===== src/rtl/tpu_ctrl_pkg.sv =====
// Shared constants, state encoding and tile-count helper for the TPU
// sequencing controller.
package tpu_ctrl_pkg;

  localparam int ARRAY_DIM       = 4;
  localparam int DRAIN_CYC       = 2 * ARRAY_DIM - 1;
  localparam int GBUFF_INDX_SIZE = 8;

  localparam int DIM_W  = 4;  // width of m, n, k
  localparam int TILE_W = 3;  // tile counts 0..4
  localparam int ROW_W  = 2;  // tile-local row / tile index 0..3
  localparam int DC_W   = 3;  // drain counter 0..6

  typedef enum logic [2:0] {
    IDLE  = 3'd0,
    CLR   = 3'd1,
    FEED  = 3'd2,
    DRAIN = 3'd3,
    WRITE = 3'd4,
    DONE  = 3'd5
  } state_t;

  // Number of ARRAY_DIM-wide tiles covering a dimension (ceil(dim/4)).
  function automatic logic [TILE_W-1:0] tile_count(input logic [DIM_W-1:0] dim);
    logic [DIM_W:0] sum;
    sum = {1'b0, dim} + (DIM_W + 1)'(ARRAY_DIM - 1);
    return sum[DIM_W:2];
  endfunction

endpackage


===== src/rtl/tpu_ctrl_if.sv =====
// Command and buffer-index bus between the command source and tpu_ctrl.
interface tpu_ctrl_if;
  import tpu_ctrl_pkg::*;

  logic                       start;
  logic [DIM_W-1:0]           m;
  logic [DIM_W-1:0]           n;
  logic [DIM_W-1:0]           k;
  logic [GBUFF_INDX_SIZE-1:0] addr_a;
  logic [GBUFF_INDX_SIZE-1:0] addr_b;
  logic [GBUFF_INDX_SIZE-1:0] addr_c;
  logic                       wr_en_c;
  logic                       acc_clr;
  logic                       feed_valid;
  logic [ROW_W-1:0]           out_row;
  logic                       busy;
  logic                       done;

  modport master (
    output start, m, n, k,
    input  addr_a, addr_b, addr_c, wr_en_c, acc_clr, feed_valid,
           out_row, busy, done
  );

  modport slave (
    input  start, m, n, k,
    output addr_a, addr_b, addr_c, wr_en_c, acc_clr, feed_valid,
           out_row, busy, done
  );

endinterface


===== src/rtl/tpu_ctrl_tile_addr_gen.sv =====
// Tile/row/k counters and buffer index arithmetic. Address outputs are
// registered from the next-cycle counter values, so they line up with the
// state the FSM enters on the same edge.
module tile_addr_gen
  import tpu_ctrl_pkg::*;
(
  input  logic                       clk,
  input  logic                       rst,
  input  logic                       load,       // command accepted: restart at tile (0,0)
  input  logic                       kk_run,     // currently in FEED
  input  logic                       r_run,      // currently in WRITE
  input  logic                       tile_adv,   // last WRITE row of a tile
  input  logic                       feed_nxt,   // next cycle is FEED
  input  logic                       write_nxt,  // next cycle is WRITE
  input  logic [DIM_W-1:0]           dim_m,
  input  logic [DIM_W-1:0]           dim_k,
  input  logic [TILE_W-1:0]          mt,
  input  logic [TILE_W-1:0]          nt,
  output logic [DIM_W-1:0]           kk,
  output logic [ROW_W-1:0]           r,
  output logic                       last_tile,
  output logic [GBUFF_INDX_SIZE-1:0] addr_a,
  output logic [GBUFF_INDX_SIZE-1:0] addr_b,
  output logic [GBUFF_INDX_SIZE-1:0] addr_c,
  output logic                       wr_en_c,
  output logic [ROW_W-1:0]           out_row
);

  logic [ROW_W-1:0]           i;
  logic [ROW_W-1:0]           j;
  logic [ROW_W-1:0]           i_n;
  logic [ROW_W-1:0]           j_n;
  logic [ROW_W-1:0]           r_n;
  logic [DIM_W-1:0]           kk_n;
  logic [TILE_W-1:0]          j_inc;
  logic [GBUFF_INDX_SIZE-1:0] tile_idx;

  assign last_tile = ({1'b0, i} == mt - 1'b1) && ({1'b0, j} == nt - 1'b1);

  // Next counter values; column tile j is inner, row tile i outer.
  always_comb begin
    // NOTE: every variable gets a default first so no path leaves it unassigned and infers a latch.
    kk_n  = kk_run ? kk + 1'b1 : '0;
    r_n   = r_run ? r + 1'b1 : '0;
    i_n   = i;
    j_n   = j;
    j_inc = {1'b0, j} + 1'b1;
    if (load) begin
      i_n = '0;
      j_n = '0;
    end else if (tile_adv) begin
      if (j_inc == nt) begin
        j_n = '0;
        i_n = i + 1'b1;
      end else begin
        j_n = j_inc[ROW_W-1:0];
      end
    end
    tile_idx = GBUFF_INDX_SIZE'(i_n) * GBUFF_INDX_SIZE'(nt) + GBUFF_INDX_SIZE'(j_n);
  end

  // Counter state and registered buffer indices.
  always_ff @(posedge clk) begin
    if (rst) begin
      i       <= '0;
      j       <= '0;
      kk      <= '0;
      r       <= '0;
      addr_a  <= '0;
      addr_b  <= '0;
      addr_c  <= '0;
      wr_en_c <= 1'b0;
      out_row <= '0;
    end else begin
      // NOTE: non-blocking assignments so every flop samples pre-edge values regardless of statement order.
      i       <= i_n;
      j       <= j_n;
      kk      <= kk_n;
      r       <= r_n;
      addr_a  <= feed_nxt ? GBUFF_INDX_SIZE'(i_n) * GBUFF_INDX_SIZE'(dim_k)
                            + GBUFF_INDX_SIZE'(kk_n) : '0;
      addr_b  <= feed_nxt ? GBUFF_INDX_SIZE'(j_n) * GBUFF_INDX_SIZE'(dim_k)
                            + GBUFF_INDX_SIZE'(kk_n) : '0;
      addr_c  <= write_nxt ? {tile_idx[GBUFF_INDX_SIZE-3:0], r_n} : '0;
      // {i, r} is the global output row i*4 + r; rows past m are padding.
      wr_en_c <= write_nxt && ({i_n, r_n} < dim_m);
      out_row <= write_nxt ? r_n : '0;
    end
  end

endmodule


===== src/rtl/tpu_ctrl.sv =====
// Sequencing controller: walks the output matrix tile by tile, issuing
// buffer read indices, array clear/feed strobes and result-row writes.
module tpu_ctrl
  import tpu_ctrl_pkg::*;
(
  input  logic       clk,
  input  logic       rst,
  tpu_ctrl_if.slave  bus
);

  state_t            state;
  state_t            state_n;
  logic [DC_W-1:0]   dc;
  logic [DC_W-1:0]   dc_n;
  logic [DIM_W-1:0]  dim_m;
  logic [DIM_W-1:0]  dim_k;
  logic [TILE_W-1:0] mt;
  logic [TILE_W-1:0] nt;
  logic [DIM_W-1:0]  kk;
  logic [ROW_W-1:0]  r;
  logic              last_tile;
  logic              load;
  logic              kk_run;
  logic              r_run;
  logic              tile_adv;
  logic              feed_nxt;
  logic              write_nxt;

  // Next-state logic and counter enables.
  always_comb begin
    state_n   = state;
    load      = 1'b0;
    dc_n      = (state == DRAIN) ? dc + 1'b1 : '0;
    kk_run    = (state == FEED);
    r_run     = (state == WRITE);
    tile_adv  = (state == WRITE) && (r == ROW_W'(ARRAY_DIM - 1));
    unique case (state)
      IDLE: begin
        if (bus.start) begin
          load = 1'b1;
          if (bus.m == '0 || bus.n == '0 || bus.k == '0) state_n = DONE;
          else                                            state_n = CLR;
        end
      end
      CLR:   state_n = FEED;
      FEED:  if (kk == dim_k - 1'b1) state_n = DRAIN;
      DRAIN: if (dc == DC_W'(DRAIN_CYC - 1)) state_n = WRITE;
      WRITE: if (tile_adv) state_n = last_tile ? DONE : CLR;
      DONE:  state_n = IDLE;
      default: state_n = IDLE;
    endcase
    feed_nxt  = (state_n == FEED);
    write_nxt = (state_n == WRITE);
  end

  // State, drain counter and command latch.
  always_ff @(posedge clk) begin
    if (rst) begin
      state <= IDLE;
      dc    <= '0;
      dim_m <= '0;
      dim_k <= '0;
      mt    <= '0;
      nt    <= '0;
    end else begin
      state <= state_n;
      dc    <= dc_n;
      if (load) begin
        dim_m <= bus.m;
        dim_k <= bus.k;
        mt    <= tile_count(bus.m);
        nt    <= tile_count(bus.n);
      end
    end
  end

  // Registered control strobes; feed_valid trails FEED by the buffer read latency.
  always_ff @(posedge clk) begin
    if (rst) begin
      bus.acc_clr    <= 1'b0;
      bus.feed_valid <= 1'b0;
      bus.busy       <= 1'b0;
      bus.done       <= 1'b0;
    end else begin
      bus.acc_clr    <= (state_n == CLR);
      bus.feed_valid <= (state == FEED);
      bus.busy       <= (state_n != IDLE);
      bus.done       <= (state_n == DONE);
    end
  end

  tile_addr_gen u_addr (
    .clk       (clk),
    .rst       (rst),
    .load      (load),
    .kk_run    (kk_run),
    .r_run     (r_run),
    .tile_adv  (tile_adv),
    .feed_nxt  (feed_nxt),
    .write_nxt (write_nxt),
    .dim_m     (dim_m),
    .dim_k     (dim_k),
    .mt        (mt),
    .nt        (nt),
    .kk        (kk),
    .r         (r),
    .last_tile (last_tile),
    .addr_a    (bus.addr_a),
    .addr_b    (bus.addr_b),
    .addr_c    (bus.addr_c),
    .wr_en_c   (bus.wr_en_c),
    .out_row   (bus.out_row)
  );

endmodule


===== src/flat_wrapper.sv =====
// flat-port wrapper written by rule: the top's interface ports become plain ports
module tpu_ctrl_flat import tpu_ctrl_pkg::*;
  (clk, rst, bus_start, bus_m, bus_n, bus_k, bus_addr_a, bus_addr_b, bus_addr_c, bus_wr_en_c, bus_acc_clr, bus_feed_valid, bus_out_row, bus_busy, bus_done);
  tpu_ctrl_if bus_i ();
  input  logic clk;
  input  logic rst;
  input wire logic [$bits(bus_i.start)-1:0] bus_start;
  input wire logic [$bits(bus_i.m)-1:0] bus_m;
  input wire logic [$bits(bus_i.n)-1:0] bus_n;
  input wire logic [$bits(bus_i.k)-1:0] bus_k;
  output wire logic [$bits(bus_i.addr_a)-1:0] bus_addr_a;
  output wire logic [$bits(bus_i.addr_b)-1:0] bus_addr_b;
  output wire logic [$bits(bus_i.addr_c)-1:0] bus_addr_c;
  output wire logic [$bits(bus_i.wr_en_c)-1:0] bus_wr_en_c;
  output wire logic [$bits(bus_i.acc_clr)-1:0] bus_acc_clr;
  output wire logic [$bits(bus_i.feed_valid)-1:0] bus_feed_valid;
  output wire logic [$bits(bus_i.out_row)-1:0] bus_out_row;
  output wire logic [$bits(bus_i.busy)-1:0] bus_busy;
  output wire logic [$bits(bus_i.done)-1:0] bus_done;
  assign bus_i.start = bus_start;
  assign bus_i.m = bus_m;
  assign bus_i.n = bus_n;
  assign bus_i.k = bus_k;
  assign bus_addr_a = bus_i.addr_a;
  assign bus_addr_b = bus_i.addr_b;
  assign bus_addr_c = bus_i.addr_c;
  assign bus_wr_en_c = bus_i.wr_en_c;
  assign bus_acc_clr = bus_i.acc_clr;
  assign bus_feed_valid = bus_i.feed_valid;
  assign bus_out_row = bus_i.out_row;
  assign bus_busy = bus_i.busy;
  assign bus_done = bus_i.done;
  tpu_ctrl u_core (.clk(clk), .rst(rst), .bus(bus_i));
endmodule

===== config.mk =====
export PLATFORM = ihp-sg13g2
export DESIGN_NAME = tpu_ctrl_flat
export DESIGN_NICKNAME = d
export VERILOG_FILES = /design/src/rtl/tpu_ctrl_pkg.sv /design/src/rtl/tpu_ctrl_if.sv /design/src/rtl/tpu_ctrl_tile_addr_gen.sv /design/src/rtl/tpu_ctrl.sv /design/src/flat_wrapper.sv
export SDC_FILE = /design/constraint.sdc
export NUM_CORES = 1
export LEC_CHECK = 0
export BUFFER_PORTS_ARGS = -buffer_cell sg13g2_buf_2
export CORE_AREA = 18 18 125 128
export DETAILED_ROUTE_END_ITERATION = 10
export DIE_AREA = 0 0 143 146
export GPL_TIMING_DRIVEN = 0
export PLACE_DENSITY = 0.83
export SYNTH_ARGS = -nofsm -noshare
export SYNTH_HDL_FRONTEND = slang
export SYNTH_HIERARCHICAL = 1
export SYNTH_SLANG_ARGS = --single-unit

===== constraint.sdc =====
create_clock -name clk -period 3.3 [get_ports clk]
set_input_delay 0.495 -clock clk [delete_from_list [all_inputs] [get_ports clk]]
set_output_delay 0.495 -clock clk [all_outputs]
set_load 0.05 [all_outputs]

* Word-level counts from Yosys, hierarchy flattened
Cells that the tools add are included.
** Storage, ports and cells
- Flip-flop bits (word level) :: 61
- Bits in latches :: 0
- RAM bits :: 0
- ROM bits :: 0
- Input bits :: 15
- Logic and storage cells :: 83
- Memories kept :: 0
** Cells by class
- Add/subtract/negate cells :: 13
- $mul :: 3
- Divide/modulo/power cells :: 0
- $lt $le $gt $ge :: 1
- Equality and inequality tests :: 14
- Shift operators :: 0
- Mux-type cells :: 17
- Bitwise operators :: 3
- Reduce and logical (&&, ||, !) cells :: 13
** Operators with widths (number)
- $mux 3 :: 6
- $pmux 3 s5 :: 1
- $add 6x4->7 :: 2
- $mux 2 :: 7
- $eq 3x3->1 const B :: 4
- $logic_not 4->1 :: 3
- $mul 2x4->6 :: 2
- $add 4x2->5 const B :: 2
- $eq 3x2->1 const B :: 3
- $add 5x2->6 :: 1
- $eq 2x3->1 :: 2
- $eq 3x1->1 const B :: 2
- $reduce_or 2->1 :: 3
- $sub 3x1->3 const B :: 2
- $mul 2x3->5 :: 1
- $add 2x1->2 const B :: 2
- $add 4x1->4 const B :: 1
- $eq 4x4->1 :: 1
- $lt 4x4->1 :: 1
- $mux 4 :: 1
- $sub 4x1->4 const B :: 1
- $add 2x1->3 const B :: 1
- $add 3x1->3 const B :: 1
- $eq 3x3->1 :: 1
- other kinds (7) :: 13

* Logic depth before layout (Yosys ltp)
- Word-level depth :: 9
- Mapped depth :: 14
- Gate-level depth less buffers :: 13

* Cells and area by module
Netlist, hierarchy kept.
** By module, submodules not included
- tile_addr_gen :: times used 1, cells each 366, area an instance 4735.3 um^2, seq. area each 1469.7 um^2
- tpu_ctrl :: times used 1, cells each 138, area an instance 2244.3 um^2, seq. area each 1175.7 um^2

* Worst setup path after synthesis
OpenSTA, ideal clock, no wires.
- Path type :: input port to flip-flop
- Start point :: in bus_start
- End point :: reg u_core.u_addr.addr_a[4]
- Setup time :: 0.123 ns
- Data arrival time :: 1.955 ns
- Slack :: 1.222 ns
- Stages on the path :: 12
- Path buffers :: 2
- Path through :: nor2b_2 > nand2_2 > inv_2 > buf_2 > buf_1 > nor4_1 > o21ai_1 > nand4_1 > xnor2_1 > a22oi_1 > mux2_1 > nand4_1
** On the way
- Word-level cells in the longest chain between the ends :: 5
- Elaborated cells on any way between the ends :: 10
- Those cells by class :: add/sub (1); mul (1); eq/ne (1); mux (5); bitwise (1); reduce/logical (1)
** Ends and longest elaborated chain
- from (decl) :: RTL line flat_wrapper.sv:7 : input wire logic [$bits(bus_i.start)-1:0] bus_start;
- $mux 1 :: RTL line tpu_ctrl.sv:39 : if (bus.start) begin
- $mux 1 :: RTL line tpu_ctrl.sv:37 : unique case (state)
- net u_core.load :: RTL line tpu_ctrl.sv:22 : logic load;
- $mux 2 :: RTL line tpu_ctrl_tile_addr_gen.sv:48 : if (load) begin
- $mul 2x4->6 :: RTL line tpu_ctrl_tile_addr_gen.sv:80 : addr_a <= feed_nxt ? GBUFF_INDX_SIZE'(i_n) * GBUFF_INDX_SIZE'(dim_k)
- $add 6x4->7 :: RTL line tpu_ctrl_tile_addr_gen.sv:81 : + GBUFF_INDX_SIZE'(kk_n) : '0;
- to (signal assigned) :: RTL line tpu_ctrl_tile_addr_gen.sv:80
- to (decl) :: RTL line tpu_ctrl_tile_addr_gen.sv:22 : output logic [GBUFF_INDX_SIZE-1:0] addr_a,
The timed path passes the listed nets, and every way through them passes these cells.
A chain may end at the register's enable or synchronous reset.

* Worst setup path after layout
- Start point :: reg u_core.state[2]
- End point :: reg u_core.u_addr.addr_c[4]
** On the way
- Elaborated cells on any way between the ends :: 21
- Those cells by class :: add/sub (1); mul (1); eq/ne (5); mux (10); bitwise (1); reduce/logical (3)
** RTL lines
- from (decl) :: RTL line tpu_ctrl.sv:11 : state_t state;
- from (signal assigned) :: RTL line tpu_ctrl.sv:66 : state <= state_n;
- $logic_not 3->1 (*) :: RTL line tpu_ctrl.sv:37
- $mux 1 (*) :: RTL line tpu_ctrl.sv:37
- net u_core.load :: RTL line tpu_ctrl.sv:22
- $mux 2 :: RTL line tpu_ctrl_tile_addr_gen.sv:48
- $mul 2x3->5 :: RTL line tpu_ctrl_tile_addr_gen.sv:59 : tile_idx = GBUFF_INDX_SIZE'(i_n) * GBUFF_INDX_SIZE'(nt) + GBUFF_INDX_SIZE'(j_n);
- $add 5x2->6 (*) :: RTL line tpu_ctrl_tile_addr_gen.sv:59
- to (signal assigned) :: RTL line tpu_ctrl_tile_addr_gen.sv:84 : addr_c <= write_nxt ? {tile_idx[GBUFF_INDX_SIZE-3:0], r_n} : '0;
- to (decl) :: RTL line tpu_ctrl_tile_addr_gen.sv:24 : output logic [GBUFF_INDX_SIZE-1:0] addr_c,
The timed path passes the listed nets; every way through them passes the cells marked *.

==> summary.md <==
| Metric | Value |
|---|---|
| Status | `finished, final reports clean` |
| Critical path arrival | `2990 ps` |
| Worst slew pin tran | `579.5 ps` |
| Routed Antenna Nets | `0` |
| Area delta synth->final | `16.17%` |
| Max cap viols | `0` |
| Seq/Total Area, Yosys | `37.90%` |
| Synth Warn # | `5` |
| Rel. slew slack | `76.89%` |
| HP Class | `flop to flop` |
| Post-Route WL | `15,400 µm` |
| Commonest cells in the netlist | `nor2_1, dfrbpq_1, nand2_1` |
| Final Net Count | `656` |
| # fillers | `579` |
| Initial antenna violation count | `0` |
| CTS Buffer Depth | `2` |
| Final Slew Violations | `0` |
| Cell area after layout | `8109 µm²` |
| Tapcells | `0` |
| Peak Freq | `348.8 MHz` |
| Peak supply drop | `2.186 mV` |
| Startpoint Class | `flop` |
| Maximum net fanout on the critical path | `8` |
| Combinational power share | `12.5%` |
| Drt initial violations | `316` |
| Clk Latency, worst-skew pair | `240 ps` |
| I/O pin count | `46` |
| Setup tns final | `0 ps` |
| Max-fanout violation count | `0` |
| Die height | `146 µm` |
| Setup bufs post-CTS | `0` |
| Final Critical Period | `2867 ps` |
| Ys flop type | `dfrbpq_1` |
| Switching Fraction | `19.85%` |
| Critical path endpoint category | `flop` |
| Reg power frac | `69.1%` |
| Mapped Avg Cell Area | `13.85 µm²` |
| PwrDens | `164.3 nW/µm²` |
| Final Skew | `12.35 ps` |
| Distinct cells, synth | `37` |
| Final setup fails | `0` |
| Ant diodes | `0` |
| CTS resizes | `0` |
| Post-Syn Instances | `504` |
| Leak | `225.2 nW` |
| TritonCTS clock tree | `built` |
| Clock slew at reported path FFs | `50 ps` |
| # hold bufs at CTS | `0` |
| PnR worst setup slack | `433.2 ps` |
| Worst path required time | `3420 ps` |
| Number of global-route vias before repair | `3,925` |
| Gr ovfl total | `0` |
| Period utilisation layout | `86.87%` |
| Total track usage | `10.37%` |
| Row count | `28` |
| Vias per cell | `6.273` |
| First-pass GRT wire length | `24,860 µm` |
| Most frequent cell after synthesis | `nor2_1` |
| Die Span X | `143 µm` |
| HPWL after DPL | `12,540 µm` |
| Core area | `11,280 µm²` |
| Clk root buf | `buf_4` |
| Hold Violations, Final | `0` |
| Crit path kind | `flop to flop` |
| Post-Place Worst Slack | `358.9 ps` |
| Residual DRC | `0` |
| Unrepaired setup endpoints after global routing | `no` |
| Internal power component | `0.001067 W` |
| Synth Register Bits | `54` |
| Cell taking the most area after synthesis | `dfrbpq_1` |
| Largest net degree at the start of global routing | `9` |
| Synth top area share | `37.90%` |
| CTS buffer count | `9` |
| NetSw | `0.0002644 W` |
| Post-Place Cell Area | `7967 µm²` |
| Port Buffers | `40` |
| Htree depth | `3` |
| Synthesized area | `6980 µm²` |
| Die area | `20,880 µm²` |
| WL/cell | `24.02 µm` |
| Final Wtd Congestion | `0.5211` |
| Vias | `4,021` |
| Initial Util | `61.89%` |
| Clock sink count | `54` |
| Clock share of power | `18.4%` |
| Drt pass-1 iters | `4` |
| Synth area leaders | `dfrbpq_1, nor2_1, a21oi_1` |
| Share of cells above drive strength 1 | `9.984%` |
## logic make-up (layout without fill, tap and decap cells)
family                    Yosys count  in the layout  share of synthesized area (%)
AOI/OAI and AO/OA                 108            108                          16.16
xor gates and xnor gates           31             31                          6.447
buffers and inverters              45            126                          5.173
DFF                                54             54                          37.90
muxes                               5              5                          1.300
other                               3             59                         0.3119
and+or+nand+nor                   258            258                          32.70
## routing by layer
metal	part of all wire (%)	vias up	wire length [µm]	global-route usage, %
Metal1	-	2002	-	-
Metal2	50	1756	7719	26.81
Metal3	41	251	6318	15.21
Metal4	8.5	12	1306	0.6496
Metal5	0.34	-	53	0
## through the flow
stage / cells / util, % / hold slack (ps) / total power [W]
final: 641 / 71.90 / 289.3 / 0.001332
after global routing: 641 / 71.90 / 314.2 / 0.001380
after CTS: 641 / 71.90 / 296.7 / 0.001335
after detailed placement: 630 / 70.64 / 281.8 / 0.001095
after global placement: 600 / 68.71 / 277.1 / 0.001075
after floorplan: 560 / - / 259.8 / 0.001040
## worst max-delay path: stages, from the launching register on
cell      delay, ps
dfrbpq_1        210
buf_8            80
buf_1           150
nor2b_2          80
nand2_2          70
buf_1           170
inv_2            70
buf_2            90
buf_1           160
buf_1           140
buf_1           170
a221oi_1        420
nand3_1         310
or2_1           190
and2_1           80
a221oi_1        180
xnor2_1         140
nor2_1           50
## flip-flops by register name, indices dropped and copies added, names as in the netlist, 3 cells and up
| signal | cells |
|---|---|
| u_core/dc | 3 |
| u_core/state | 3 |
| u_core/dim_k | 4 |
| u_core/mt | 3 |
| u_core/u_addr/addr_b | 6 |
| u_core/dim_m | 4 |
| u_core/nt | 3 |
| u_core/u_addr/addr_c | 7 |
| u_core/u_addr/kk | 4 |
| u_core/u_addr/addr_a | 6 |
## layout by cell type, fill, tap and decap left out, types with 2 or more instances in the layout
cell and count:
buf_4 10, and2_1 20, and3_1 7, buf_1 55, nor4_1 12, tiehi 54, nand2b_1 23, xor2_1 10
buf_2 41, nor2_1 63, nand2_1 48, buf_8 3, dfrbpq_1 54, nor2b_1 16, inv_2 2, nor2_2 2
or4_1 2, or3_1 2, or2_1 3, a21oi_2 2, a21o_1 12, inv_1 15, a221oi_1 14, nand4_1 11
a22oi_1 10, o21ai_1 30, nand3b_1 8, mux2_1 5, tielo 5, xnor2_1 21, a21oi_1 40, nand3_1 18
nor3_1 19
## worst paths after layout
path	start	endpoint	slack [ps]	cells past startpoint
max	u_core/state[2]	u_core/u_addr/addr_c[4]	430	17
min	u_core/dc[0]	u_core/dc[0]	290	1
max reg2reg	u_core/state[2]	u_core/u_addr/addr_c[4]	430	17
min reg2reg	u_core/dc[0]	u_core/dc[0]	290	1
## power groups by stage
stage               clock [W]  combinational, W  sequential (W)
finish               0.000245          0.000166        0.000921
global route         0.000276          0.000183        0.000921
CTS                  0.000253          0.000162        0.000920
detailed placement          0          0.000162        0.000934
global placement            0          0.000141        0.000934
floorplan                   0          0.000103        0.000937
## final cells by class
cell class | instances | area, µm² | share of cell area (%)
clock buffers | 9 | 130.6 | 1.611
flip-flops and latches | 54 | 2645 | 32.62
multi-input cells | 402 | 3952 | 48.74
inverters | 15 | 85.28 | 1.052
tie cells | 59 | 428.2 | 5.281
plain buffers | 30 | 275.8 | 3.401
clock inverters | 2 | 10.89 | 0.1343
repair buffers | 70 | 580.6 | 7.160
Note: power is estimated with default switching activity, not from simulation.
